[src/rtl/demux1x4_phys_if.sv]
// Byte-stream and lane bundle for the 1:4 receive demultiplexer.
// The sof alignment input exists only when DEMUX_ALIGN_EN is defined.
interface demux1x4_phys_if #(
  parameter int WIDTH = 8
);
  logic [WIDTH-1:0] data_in;
  logic             valid_in;
`ifdef DEMUX_ALIGN_EN
  logic             sof;
`endif
  logic [WIDTH-1:0] out0;
  logic [WIDTH-1:0] out1;
  logic [WIDTH-1:0] out2;
  logic [WIDTH-1:0] out3;
  logic [3:0]       valid_out;
  logic             frame_stb;

`ifdef DEMUX_ALIGN_EN
  modport master (
    output data_in, valid_in, sof,
    input  out0, out1, out2, out3, valid_out, frame_stb
  );

  modport slave (
    input  data_in, valid_in, sof,
    output out0, out1, out2, out3, valid_out, frame_stb
  );
`else
  modport master (
    output data_in, valid_in,
    input  out0, out1, out2, out3, valid_out, frame_stb
  );

  modport slave (
    input  data_in, valid_in,
    output out0, out1, out2, out3, valid_out, frame_stb
  );
`endif
endinterface

[src/rtl/demux1x4_phys.sv]
// 1:4 receive byte demultiplexer: one byte per clock over 4 slots, committed as a
// 4-lane word with per-lane valid every 4th clock. Optional sof alignment: DEMUX_ALIGN_EN.
module demux1x4_phys #(
  parameter int               WIDTH     = 8,
  parameter logic [WIDTH-1:0] IDLE_DATA = '0
) (
  input  logic            clk,
  input  logic            reset,
  demux1x4_phys_if.slave  bus
);

  logic [1:0]       slot;
  logic [1:0]       cur_slot;
  logic [WIDTH-1:0] lane_buf [3];
  logic [2:0]       bvalid;
  logic             align;

`ifdef DEMUX_ALIGN_EN
  assign align = bus.sof;
`else
  assign align = 1'b0;
`endif

  // sof re-times the current cycle as slot 0, aborting any partially captured frame
  assign cur_slot = align ? 2'd0 : slot;

  always_ff @(posedge clk or posedge reset) begin
    if (reset) begin
      slot          <= 2'd0;
      lane_buf[0]   <= '0;
      lane_buf[1]   <= '0;
      lane_buf[2]   <= '0;
      bvalid        <= 3'b000;
      bus.out0      <= IDLE_DATA;
      bus.out1      <= IDLE_DATA;
      bus.out2      <= IDLE_DATA;
      bus.out3      <= IDLE_DATA;
      bus.valid_out <= 4'b0000;
      bus.frame_stb <= 1'b0;
    end else begin
      slot          <= cur_slot + 2'd1;
      bus.frame_stb <= 1'b0;
      case (cur_slot)
        2'd0: begin
          bvalid <= {2'b00, bus.valid_in};
          if (bus.valid_in) lane_buf[0] <= bus.data_in;
        end
        2'd1: begin
          bvalid[1] <= bus.valid_in;
          if (bus.valid_in) lane_buf[1] <= bus.data_in;
        end
        2'd2: begin
          bvalid[2] <= bus.valid_in;
          if (bus.valid_in) lane_buf[2] <= bus.data_in;
        end
        default: begin
          // The slot-3 byte goes straight to its lane so the word commits this edge
          bus.out0      <= bvalid[0] ? lane_buf[0] : IDLE_DATA;
          bus.out1      <= bvalid[1] ? lane_buf[1] : IDLE_DATA;
          bus.out2      <= bvalid[2] ? lane_buf[2] : IDLE_DATA;
          bus.out3      <= bus.valid_in ? bus.data_in : IDLE_DATA;
          bus.valid_out <= {bus.valid_in, bvalid};
          bus.frame_stb <= 1'b1;
          bvalid        <= 3'b000;
        end
      endcase
    end
  end

endmodule

[src/flat_wrapper.sv]
// flat-port wrapper written by rule: the top's interface ports become plain ports
module demux1x4_phys_flat 
#(
  parameter int               WIDTH     = 8,
  parameter logic [WIDTH-1:0] IDLE_DATA = '0
)
  (clk, reset, bus_data_in, bus_valid_in, bus_out0, bus_out1, bus_out2, bus_out3, bus_valid_out, bus_frame_stb);
  demux1x4_phys_if #(.WIDTH(WIDTH)) bus_i ();
  input  logic clk;
  input  logic reset;
  input wire logic [$bits(bus_i.data_in)-1:0] bus_data_in;
  input wire logic [$bits(bus_i.valid_in)-1:0] bus_valid_in;
  output wire logic [$bits(bus_i.out0)-1:0] bus_out0;
  output wire logic [$bits(bus_i.out1)-1:0] bus_out1;
  output wire logic [$bits(bus_i.out2)-1:0] bus_out2;
  output wire logic [$bits(bus_i.out3)-1:0] bus_out3;
  output wire logic [$bits(bus_i.valid_out)-1:0] bus_valid_out;
  output wire logic [$bits(bus_i.frame_stb)-1:0] bus_frame_stb;
  assign bus_i.data_in = bus_data_in;
  assign bus_i.valid_in = bus_valid_in;
  assign bus_out0 = bus_i.out0;
  assign bus_out1 = bus_i.out1;
  assign bus_out2 = bus_i.out2;
  assign bus_out3 = bus_i.out3;
  assign bus_valid_out = bus_i.valid_out;
  assign bus_frame_stb = bus_i.frame_stb;
  demux1x4_phys #(.WIDTH(WIDTH), .IDLE_DATA(IDLE_DATA)) u_core (.clk(clk), .reset(reset), .bus(bus_i));
endmodule
[config.mk]
export PLATFORM = ihp-sg13g2
export DESIGN_NAME = demux1x4_phys_flat
export DESIGN_NICKNAME = d
export VERILOG_FILES = /design/src/rtl/demux1x4_phys_if.sv /design/src/rtl/demux1x4_phys.sv /design/src/flat_wrapper.sv
export SDC_FILE = /design/constraint.sdc
export NUM_CORES = 1
export LEC_CHECK = 0
export ABC_CLOCK_PERIOD_IN_PS = 1700
export BUFFER_PORTS_ARGS = -buffer_cell sg13g2_buf_2
export CAP_MARGIN = 0
export CORE_MARGIN = 20
export CORE_UTILIZATION = 49
export DETAILED_ROUTE_END_ITERATION = 10
export PLACE_DENSITY = 0.78
export SYNTH_ARGS = -nofsm -noshare
export SYNTH_HDL_FRONTEND = slang
export SYNTH_SLANG_ARGS = --single-unit
[constraint.sdc]
create_clock -name clk -period 1.7 [get_ports clk]
set_clock_uncertainty 0.15 [all_clocks]
set_input_delay 0.085 -clock clk [delete_from_list [all_inputs] [get_ports clk]]
set_output_delay 0.085 -clock clk [all_outputs]
set_load 0.005 [all_outputs]
Yosys cells after proc, flatten, opt, wreduce, memory -nomap -nowiden. Index checks and enable logic that the tools add are counted.

Reduce and logical (&&, ||, !) cells: 6. Equal/unequal tests: 2. Add/sub/neg operators: 1. Mux-type cells: 8.

Operators with widths (number): $mux W8 (4); $pmux W1 S2 (3); $reduce_and A2 Y1 (3); $reduce_or A3 Y1 (1); $add A2 B1 Y2 const B (1); $eq A2 B1 Y1 const B (1); $eq A2 B2 Y1 const B (1); $logic_not A2 Y1 (1); $reduce_or A2 Y1 (1); $mux W1 (1).

Output and inout port bits: 37. Input port bits: 11. Flip-flop bits (word level): 66. Logic and storage cells: 30.

Depth between registers and ports, before layout. Gate-level depths: netlist (run 1).

Word-level depth: 3. Depth in mapped cells: 5. Depth with buffers taken out: 3.

Least setup slack after synthesis (run 1). Ideal clock, no wire load.

Path type: reg-to-reg. Start point: reg u_core.slot[1]. End point: reg u_core.bus.out1[0] (netlist name). Path slack: 0.800 ns. Path buffers: 3. Clock period less this slack: 0.900 ns. Setup time: 0.127 ns. Cell stages (with the launch flop): 6. Data required time: 1.423 ns. Arrival time: 0.622 ns. Path through: dfrbpq_1 nand2_1 buf_4 buf_8 buf_8 o21ai_1.

Longest elaborated chain between the ends: 2. Elaborated cells between the ends (all ways): 4. Classes of those cells: eq/ne (2); reduce/logical (2).

Ends and longest elaborated chain: start: declaration (RTL line demux1x4_phys.sv:12) `logic [1:0] slot;`; start signal: assignment (RTL line demux1x4_phys.sv:41) `slot <= cur_slot + 2'd1;`; $eq A2 B1 Y1 (tied with other cells) (RTL line demux1x4_phys.sv:43) `case (cur_slot)`; $reduce_or A3 Y1 (no line) *.

Mark *: on every way between the ends. The rest lies on a longest branch, timed or not. A chain may end at the register's enable or synchronous reset.

Final worst setup path (run 1).
Start point: reg u_core.slot[1]. End point: reg u_core.bus.out1[0] (netlist name).

Longest elaborated chain between the ends: 2. Elaborated cells between the ends (all ways): 4. Classes of those cells: eq/ne (2); reduce/logical (2).

Ends and longest elaborated chain (RTL line): $eq A2 B1 Y1 (tied with other cells) (demux1x4_phys.sv:43); $reduce_or A3 Y1 (no line) *.

Marks and branches as above.

==> summary.md, run 1 <==
| Metric | Value |
|---|---|
| Pwr per Cell Area | `601 mW/mm²` |
| Initial DRT Pass Iterations | `4` |
| Commonest non-fill, non-tap cell in the layout | `nand2_1` |
| CP peak stage delay | `roughly 260 ps` |
| IO Pins | `between 40 and 50` |
| Failing checks | `max-fanout violations` |
| Antenna Cells | `0` |
| Leakage | `259 nW` |
| Startpoint types | `register` |
| Die area | `0.0194 mm²` |
| Worst path required time | `1740 ps` |
| Metal4 wire len | `102 µm` |
| Setup Crit Path Kind | `reg2reg` |
| Via count of the routed design | `1800` |
| Mapped Area | `0.00482 mm²` |
| Worst-case clock buffer depth | `2` |
| First-pass GRT wire length | `12800 µm` |
| Synthesized area per cell | `21.9 µm²` |
| Mapped Cells | `220` |
| Crit-path cells | `nand2_1 -> buf_1 -> buf_1 -> o21ai_1` |
| # H-tree levels | `4` |
| Cts hold-fix bufs | `14` |
| Design Area, Final | `0.00596 mm²` |
| Setup crit end kind | `register` |
| Flops & latches, synth | `between 60 and 70` |
| Syn nets | `231` |
| Slew margin rel. | `roughly nine tenths` |
| TritonCTS Buffers | `17` |
| Drt total wl | `8130 µm` |
| Number of well taps | `0` |
| Crit share post-route | `73.0%` |
| Worst min path class | `reg2reg` |
| Width of the die | `139 µm` |
| Status | `finished with violations` |
| Fmax | `805 MHz` |
| Cell variety after synth | `13` |
| Wire per inst | `25.0 µm` |
| Largest net degree at the start of global routing | `17` |
| DP HPWL | `5790 µm` |
| Share of cells above drive strength 1 | `21.2%` |
| Register area share after synthesis | `67.1%` |
| Unrepaired setup endpoints after global routing | `false` |
| Placer Congestion | `0.489` |
| First DRT Iteration DRCs | `114` |
| Max-fanout violation count | `1` |
| Post-CTS setup buffers | `0` |
| TNS Setup | `0 ps` |
| DR top layer | `Metal4` |
| Metal2 Wirelength | `4680 µm` |
| DP Worst Slack | `519 ps` |
| Initial antenna violation count | `0` |
| R2r setup slk | `460 ps` |
| Yosys warning total | `1` |
| GRT Total Usage | `6.07%` |
| Hold slack final | `133 ps` |
| Post-cts sizing count | `0` |
| Die Ht | `139 µm` |
| Peak VDD IR | `0.00423 V` |
| Metal3 WL | `around 3300 µm` |
| Commonest cells after routing, fill and taps aside | `nand2_1 (70), dfrbpq_1 (66), buf_2 (49)` |
| Worst-margin pin slew | `about 230 ps` |
| Crit Path Max Fanout | `8` |
| Grt ovf | `0` |
| CORE AREA | `0.00934 mm²` |
| ANT nets after route | `0` |
| Final Max Tran Viols | `0` |
| Critical-path top delay cell | `dfrbpq_1` |
| Skew-Pair Late Insertion Delay | `330 ps` |
| Post-DP Area | `between 0.005 and 0.006 mm²` |
| Fillers | `approximately 440` |
| Syn-to-layout area delta | `23.6%` |
| Clock sink count | `between 60 and 70` |
| Reg clk slew, reported paths | `30 ps` |
| Critical Path AT | `1290 ps` |
| Rows | `25` |
| Final hold violations | `0` |
| Number of global-route vias before repair | `1931` |
| Final setup margin | `approximately 460 ps` |
| Final Critical Period | `1240 ps` |
| Starting Density | `51.6%` |
| Final setup viols | `0` |
| CP dominant cell by count | `buf_1` |
| DR vias/cell | `5.54` |
| Max-cap violations | `0` |
| CTS tree | `built` |
| DRC violations left | `0` |
| NumNets Final | `324` |
| IO Port Bufs | `47` |
| Root buf cell | `buf_4` |
metrics by stage:
stage / std cells / power, mW / utilization (%)
4_1_cts: 325 / 3.60 / 63.8
3_5_place_dp: 280 / 2.42 / 56.3
2_1_floorplan: 220 / 2.33 / -
6_report: 325 / 3.58 / 63.8
3_3_place_gp: 280 / 2.41 / 56.3
5_1_grt: 325 / 3.69 / 63.8
worst max-delay path, delay by kind of cell, from the launching register on:
| kind | cells | cell delay (ps) |
|---|---|---|
| buffers and inverters | 2 | 350 |
| DFF | 1 | 260 |
| and+or+nand+nor | 1 | 230 |
| AOI/OAI and AO/OA | 1 | 120 |
per-layer routing:
metal | track usage (%) | vias to the layer above
Metal3 | 8.97 | 22
Metal4 | 0.0962 | 0
Metal5 | 0 | -
Metal1 | - | 978
Metal2 | 16.1 | 800
power breakdown:
| part | switching (mW) | internal (mW) | total (mW) |
|---|---|---|---|
| logic | 0.0773 | 0.0988 | 0.176 |
| clock network | 0.430 | 0.732 | 1.16 |
| registers | 0.0380 | 2.20 | 2.24 |
| total | 0.545 | 3.04 | 3.58 |
registers in the layout, indices dropped and copies added (netlist names):
register	count
u_core.lane_buf	24
u_core.bus.out3	8
u_core.bus.out1	8
u_core.slot	2
u_core.bus.valid_out	4
u_core.bus.frame_stb	1
u_core.bus.out0	8
u_core.bus.out2	8
u_core.bvalid	3
kinds of logic (layout without fill, tap and decap cells):
family / count (synthesis) / in the layout / share of synthesized area (%)
flip-flops: 66 / 66 / 67.1
AND/OR/NAND/NOR: 74 / 74 / 11.5
buffers and inverters: 18 / 123 / 4.29
multiplexers: 28 / 28 / 10.5
AO/OA/AOI/OAI: 33 / 33 / 6.29
XOR/XNOR: 1 / 1 / 0.301
worst paths after layout:
path	endpoint	cells after the start	start
max	u_core.bus.out1[0]	4	u_core.slot[1]
min	u_core.bus.out0[7]	2	u_core.bus.out0[7]
max reg2reg	u_core.bus.out1[0]	4	u_core.slot[1]
min reg2reg	u_core.bus.out0[7]	2	u_core.bus.out0[7]
max in group asynchronous	u_core.bus.out0[1]	5	reset
min in group asynchronous	u_core.bus.out3[1]	3	reset
cell usage after synthesis, drive strengths merged:
master   n  area (µm²)
mux2    28         508
nor2b    3        38.1
buf     15         191
dfrbpq  66        3230
nand2   70         508
a21o     1        12.7
inv      3        16.3
nand3    1        9.07
xor2     1        14.5
o21ai   32         290
cell type report:
class	count	area [µm²]	area share (%)
clock buffers	17	392	6.58
clock inverters	14	76.2	1.28
inverters	3	16.3	0.274
multi-input cells	136	1380	23.2
flip-flops and latches	66	3230	54.2
repair buffers	89	862	14.5
Power figures use the tool's default switching activity.
==> run 2: changes to the inputs <==
--- a/config.mk
+++ b/config.mk
@@ -5,13 +5,13 @@
 export SDC_FILE = /design/constraint.sdc
 export NUM_CORES = 1
 export LEC_CHECK = 0
-export ABC_CLOCK_PERIOD_IN_PS = 1700
+export ABC_CLOCK_PERIOD_IN_PS = 1200
 export BUFFER_PORTS_ARGS = -buffer_cell sg13g2_buf_2
 export CAP_MARGIN = 0
 export CORE_MARGIN = 20
-export CORE_UTILIZATION = 49
+export CORE_UTILIZATION = 50
 export DETAILED_ROUTE_END_ITERATION = 10
-export PLACE_DENSITY = 0.78
+export PLACE_DENSITY = 0.77
 export SYNTH_ARGS = -nofsm -noshare
 export SYNTH_HDL_FRONTEND = slang
 export SYNTH_SLANG_ARGS = --single-unit
==> constraint.sdc (replaced) <==
create_clock -name clk -period 1.2 [get_ports clk]
set_clock_uncertainty 0.15 [all_clocks]
set_input_delay 0.06 -clock clk [delete_from_list [all_inputs] [get_ports clk]]
set_output_delay 0.06 -clock clk [all_outputs]
set_load 0.005 [all_outputs]
==> run 2 against run 1 <==
Against the previous run:
- die area decreased by 1.4%
- largest cell class unchanged
- utilization increased by 1.3 points
- final area increased by 1.0%
- the run still ends with max-fanout violations unresolved
- clock power increased by 43%
- wire length increased by 3.1%
- combinational power increased by 44%
- critical endpoint is now u_core.bus.out3[7]
- register-to-register slack got worse by 370 ps
- critical path type is now in2reg
- highest routed layer unchanged
==> summary.md, run 2 (synthesized netlist as in run 1, its figures left out) <==
| Metric | Value |
|---|---|
| Final Critical Period | `around 1200 ps` |
| Number of global-route vias before repair | `1933 (+0.10%)` |
| GRT Total Usage | `6.12% (+0.046 points)` |
| Antenna Cells | `0 (unchanged)` |
| Max-fanout violation count | `1 (unchanged)` |
| TNS Setup | `0 ps (unchanged)` |
| CTS tree | `built` |
| First-pass GRT wire length | `12900 µm (+1.3%)` |
| Largest Register | `u_core.lane_buf` |
| Critical Path AT | `1200 ps (-90 ps)` |
| Root buf cell | `buf_4` |
| Failing checks | `max-fanout violations` |
| Final Max Tran Viols | `0 (unchanged)` |
| DRC violations left | `0 (unchanged)` |
| Skew-Pair Late Insertion Delay | `320 ps (about the same)` |
| CORE AREA | `0.00925 mm² (-0.97%)` |
| Peak VDD IR | `0.00585 V (+38%)` |
| Fillers | `445 (+1.4%)` |
| IO Pins | `48 (unchanged)` |
| Die area | `0.0191 mm² (-1.4%)` |
| Crit share post-route | `97.6%` |
| NumNets Final | `328 (+1.2%)` |
| Max reg flops | `24 (unchanged)` |
| DR vias/cell | `5.55 (+0.21%)` |
| Placer Congestion | `0.489 (-0.16%)` |
| Starting Density | `52.1% (+0.51 points)` |
| Leakage | `246 nW (-4.9%)` |
| Largest net degree at the start of global routing | `17 (unchanged)` |
| TritonCTS Buffers | `17 (unchanged)` |
| Final hold violations | `0 (unchanged)` |
| Crit Path Max Fanout | `6 (-2)` |
| Rows | `25 (unchanged)` |
| Fmax | `854 MHz` |
| Clock sink count | `66 (unchanged)` |
| # H-tree levels | `4 (unchanged)` |
| Reg clk slew, reported paths | `30 ps (about the same)` |
| Width of the die | `138 µm (-0.72%)` |
| Wire per inst | `25.5 µm (+1.8%)` |
| CP dominant cell by count | `dlygate4sd3_1` |
| DP HPWL | `6130 µm (+5.8%)` |
| Grt ovf | `0 (unchanged)` |
| Number of well taps | `0 (unchanged)` |
| Post-layout util | `65.1% (+1.3 points)` |
| Commonest non-fill, non-tap cell in the layout | `nand2_1` |
| Slew margin rel. | `91.9% (+1.1 points)` |
| IO Port Bufs | `47 (unchanged)` |
| Commonest cells after routing, fill and taps aside | `nand2_1 (70), dfrbpq_1 (66), buf_2 (59)` |
| Final setup viols | `0 (unchanged)` |
| Drt total wl | `8380 µm (+3.1%)` |
| Die Ht | `138 µm (-0.72%)` |
| Status | `finished with violations` |
| Max-cap violations | `0 (unchanged)` |
| Worst-case clock buffer depth | `2 (unchanged)` |
| Via count of the routed design | `1826 (+1.4%)` |
| Worst path required time | `1230 ps (-510 ps)` |
| Share of cells above drive strength 1 | `25.2% (+4.0 points)` |
| Syn-to-layout area delta | `24.9%` |
| Worst-margin pin slew | `204 ps (-27.8 ps)` |
| CP peak stage delay | `390 ps (+130 ps)` |
| Critical-path top delay cell | `dlygate4sd3_1` |
| Setup crit end kind | `register` |
| Setup Crit Path Kind | `in2reg` |
| Initial DRT Pass Iterations | `4 (unchanged)` |
| First DRT Iteration DRCs | `55 (-52%)` |
| ANT nets after route | `0 (unchanged)` |
| Initial antenna violation count | `0 (unchanged)` |
| Pwr per Cell Area | `846 mW/mm² (+41%)` |
| Unrepaired setup endpoints after global routing | `false` |
| Crit-path cells | `dlygate4sd3_1 -> buf_2 -> buf_4 -> nand2_1 -> dlygate4sd3_1 -> o21ai_1` |
| Worst min path class | `reg2reg` |
| Startpoint types | `primary input` |
[run 2: changes by cell type in the layout (fill, tap and decap cells not counted), sizes merged]
cell         delta
dlygate4sd3     -2
buf             +6
[run 2: stage by stage]
step / hold slack [ps] / power, mW / instances / setup WS (ps) / cell area (µm²)
final: 131 / 5.09 / 329 / 29.0 / 6020
after global routing: 145 / 5.23 / 329 / 17.6 / 6020
after CTS: 135 / 5.11 / 329 / 46.5 / 6010
after detailed placement: 125 / 3.43 / 286 / 88.7 / 5350
after global placement: 115 / 3.43 / 286 / 131 / 5350
after floorplan: 15.1 / 3.30 / 220 / 211 / 4820
[run 2: cell type report]
cell class / count / area [µm²] / area share (%)
multi-input cells: 136 / 1380 / 22.9
inverters: 3 / 18.1 / 0.301
clock inverters: 14 / 76.2 / 1.27
clock buffers: 17 / 392 / 6.51
repair buffers: 93 / 922 / 15.3
flip-flops and latches: 66 / 3230 / 53.7
[run 2: routing by layer]
metal / part of all wire, % / global-route usage [%] / routed length [µm]
Metal5: 0 / 0 / 0
Metal2: 60 / 16.2 / 4990
Metal3: 39 / 9.14 / 3310
Metal4: 0.97 / 0 / 81
[run 2: repair_timing]
item / CTS / global route
setup endpoints to repair: 0 / 2
gates resized for setup: 0 / 2
hold buffers: 12 / 0
setup buffers: 0 / 0
endpoints found under the hold margin: 54 / 0
[run 2: path summary, 6_finish.rpt]
| kind | startpoint | to | slack (ps) | depth (start not counted) |
|---|---|---|---|---|
| worst max-delay path | bus_valid_in | u_core.bus.out3[7] | 30 | 6 |
| worst min-delay path | u_core.bus.out0[5] | u_core.bus.out0[5] | 130 | 2 |
| worst max register to register | u_core.slot[0] | u_core.bus.out0[6] | 90 | 4 |
| worst min register to register | u_core.bus.out0[5] | u_core.bus.out0[5] | 130 | 2 |
| max in group asynchronous | reset | u_core.bus.out1[0] | 290 | 5 |
| min in group asynchronous | reset | u_core.bus.out3[7] | 340 | 4 |
[run 2: power breakdown]
part	switching [mW]	internal (mW)
Combinational	0.114	0.140
Clock	0.624	1.04
Sequential	0.0546	3.12
[run 2: worst max-delay path, delay by kind of cell]
family / cells / cell delay, ps
compound gates: 1 / 120
buf+inv: 4 / 950
simple gates: 1 / 60
==> run 3: changes to the inputs <==
--- a/config.mk
+++ b/config.mk
@@ -8,10 +8,13 @@
 export ABC_CLOCK_PERIOD_IN_PS = 1200
 export BUFFER_PORTS_ARGS = -buffer_cell sg13g2_buf_2
 export CAP_MARGIN = 0
+export CELL_PAD_IN_SITES_DETAIL_PLACEMENT = 1
+export CELL_PAD_IN_SITES_GLOBAL_PLACEMENT = 1
 export CORE_MARGIN = 20
-export CORE_UTILIZATION = 50
+export CORE_UTILIZATION = 47
+export CTS_BUF_LIST = sg13g2_buf_8
 export DETAILED_ROUTE_END_ITERATION = 10
-export PLACE_DENSITY = 0.77
+export PLACE_DENSITY = 0.85
 export SYNTH_ARGS = -nofsm -noshare
 export SYNTH_HDL_FRONTEND = slang
 export SYNTH_SLANG_ARGS = --single-unit
==> run 3 against run 2 <==
Against the previous run:
- the flow still finishes with violations (max-fanout violations)
- count of clock-buffer cells in the layout is the same
- power grew 1.1%
- final area about the same
- via count up 4.4%
- critical path type unchanged
- critical endpoint is now u_core.lane_buf[0]
- largest power group unchanged
- highest routed layer unchanged
==> summary.md, run 3 (synthesized netlist as in run 1, its figures left out) <==
| Metric | Value |
|---|---|
| Status | `finished with violations` |
| Failing checks | `max-fanout violations` |
| Final hold violations | `0 (unchanged)` |
| First DRT Iteration DRCs | `129 (+130%)` |
| DRC violations left | `0 (unchanged)` |
| Peak VDD IR | `0.00872 V (+49%)` |
| Dpl cells | `285 (-0.35%)` |
| TritonCTS Buffers | `17 (unchanged)` |
| Commonest cells after routing, fill and taps aside | `nand2_1 (69), dfrbpq_1 (66), buf_2 (54)` |
| IO Port Bufs | `47 (unchanged)` |
| Crit share post-route | `96.7% (-0.87 points)` |
| Largest Register | `u_core.lane_buf` |
| Crit Reg-Reg Endpoint | `u_core.bus.out0[3]` |
| Register Area | `0.00323 mm² (unchanged)` |
| Starting Density | `48.7% (-3.4 points)` |
| Antenna Cells | `0 (unchanged)` |
| Initial antenna violation count | `0 (unchanged)` |
| DR vias/cell | `5.81 (+4.8%)` |
| Unrepaired setup endpoints after global routing | `false` |
| Worst-case clock buffer depth | `2 (unchanged)` |
| Width of the die | `141 µm (+2.2%)` |
| CTS tree | `built` |
| Pwr per Cell Area | `854 mW/mm² (+1.0%)` |
| Fin cells | `328 (-0.30%)` |
| Number of well taps | `0 (unchanged)` |
| Initial DRT Pass Iterations | `6 (+2)` |
| # H-tree levels | `4 (unchanged)` |
| R2r setup slk | `110 ps (+20 ps)` |
| Slew margin rel. | `91.2% (-0.66 points)` |
| Share of cells above drive strength 1 | `24.1% (-1.1 points)` |
| TNS Setup | `0 ps (unchanged)` |
| Largest net degree at the start of global routing | `17 (unchanged)` |
| Root buf cell | `buf_8` |
| Fmax | `862 MHz (+0.90%)` |
| Critical R2R Launch | `u_core.slot[1]` |
| Die area | `0.0200 mm² (+4.5%)` |
| Min-delay src | `u_core.bus.out2[0]` |
| Grt ovf | `0 (unchanged)` |
| Critical Path AT | `1110 ps (-90 ps)` |
| DP HPWL | `6700 µm (+9.3%)` |
| WHS Endpoint | `u_core.bus.out2[0]` |
| Via count of the routed design | `1907 (+4.4%)` |
| Final Max Tran Viols | `0 (unchanged)` |
| ANT nets after route | `0 (unchanged)` |
| Number of global-route vias before repair | `2077 (+7.4%)` |
| Crit path from | `bus_valid_in` |
| Worst path required time | `1150 ps (-80 ps)` |
| GRT Total Usage | `6.86% (+0.75 points)` |
| Hold Path Cell Cnt | `2 (unchanged)` |
| Clock sink count | `66 (unchanged)` |
| First-pass GRT wire length | `14600 µm (+13%)` |
| Syn-to-layout area delta | `25.0% (about the same)` |
| Max reg flops | `24 (unchanged)` |
| Skew-Pair Late Insertion Delay | `220 ps (-100 ps)` |
| Worst Reg-to-Reg Cells | `5 (+1)` |
| Placer Congestion | `0.485 (-0.82%)` |
| CORE AREA | `0.00991 mm² (+7.1%)` |
| Wire per inst | `29.3 µm (+15%)` |
| Worst-margin pin slew | `220 ps (+16.7 ps)` |
| Reg clk slew, reported paths | `30 ps (about the same)` |
| Commonest non-fill, non-tap cell in the layout | `nand2_1` |
| Drt total wl | `9620 µm (+15%)` |
| Final setup viols | `0 (unchanged)` |
| Die Ht | `141 µm (+2.2%)` |
| IO Pins | `48 (unchanged)` |
| Rows | `26 (+4.0%)` |
| Area occupied by multi-input gates | `0.00138 mm² (+0.26%)` |
| Setup crit end kind | `register` |
| Leakage | `257 nW (+4.5%)` |
| Startpoint types | `primary input` |
| Crit Path Max Fanout | `8 (+2)` |
| Setup Crit Path Kind | `in2reg` |
| Worst min path class | `reg2reg` |
| Max-cap violations | `0 (unchanged)` |
| Final Critical Period | `1160 ps (-10.4 ps)` |
| Post-CTS setup buffers | `0 (unchanged)` |
| Max-fanout violation count | `1 (unchanged)` |
| Fillers | `587 (+32%)` |
| NumNets Final | `327 (-0.30%)` |
[run 3: cell types whose count changed in the layout (fill, tap and decap cells not counted)]
cell / change
buf_2: -5
buf_1: +4
buf_4: -2
buf_8: +2
nand2_1: -1
nand2_2: +1
[run 3: area by class of cell]
class / count / area share, %
Clock buffer: 17 / 6.65
Clock inverter: 14 / 1.26
Inverter: 3 / 0.301
Multi-Input combinational cell: 136 / 23.0
Sequential cell: 66 / 53.6
Timing Repair Buffer: 92 / 15.2
[run 3: critical path: stages]
cell and delay (ps):
dlygate4sd3_1 340, buf_2 120, nor2b_2 140, nand2_1 110, buf_2 180, mux2_1 160
[run 3: routing by layer]
metal | GRT usage [%] | vias up | wire length (µm)
Metal3 | 9.78 | 26 | 3750
Metal5 | 0 | - | 0
Metal2 | 18.8 | 899 | 5760
Metal4 | 0 | 0 | 113
Metal1 | - | 982 | -
[run 3: worst max path at each step]
stage | endpoint | depth (start not counted)
4_1_cts | u_core.lane_buf[19] | 6
3_3_place_gp | u_core.bus.valid_out[0] | 4
6_report | u_core.lane_buf[0] | 6
3_5_place_dp | u_core.bus.valid_out[0] | 4
5_1_grt | u_core.lane_buf[0] | 6
2_1_floorplan | u_core.bus.frame_stb | 1
[run 3: timing repair]
action / in CTS / in global routing
hold endpoints to repair: 35 / 0
endpoints found under the setup margin: 0 / 9
resized for setup: 0 / 3
hold buffers: 12 / 0
[run 3: where the power goes]
part	switching, mW	internal [mW]
combinational	0.119	0.141
clock	0.641	1.06
sequential	0.0586	3.13
[run 3: metrics by stage]
stage | util (%) | worst slack [ps] | power, mW | cell area [µm²] | hold WS, ps
2_1_floorplan | - | 211 | 3.30 | 4820 | 15.1
3_3_place_gp | 54.0 | 154 | 3.42 | 5350 | 113
3_5_place_dp | 54.0 | 105 | 3.44 | 5350 | 116
4_1_cts | 60.8 | 25.0 | 5.17 | 6020 | 133
5_1_grt | 60.8 | 1.86 | 5.29 | 6030 | 150
6_report | 60.8 | 39.5 | 5.15 | 6030 | 130
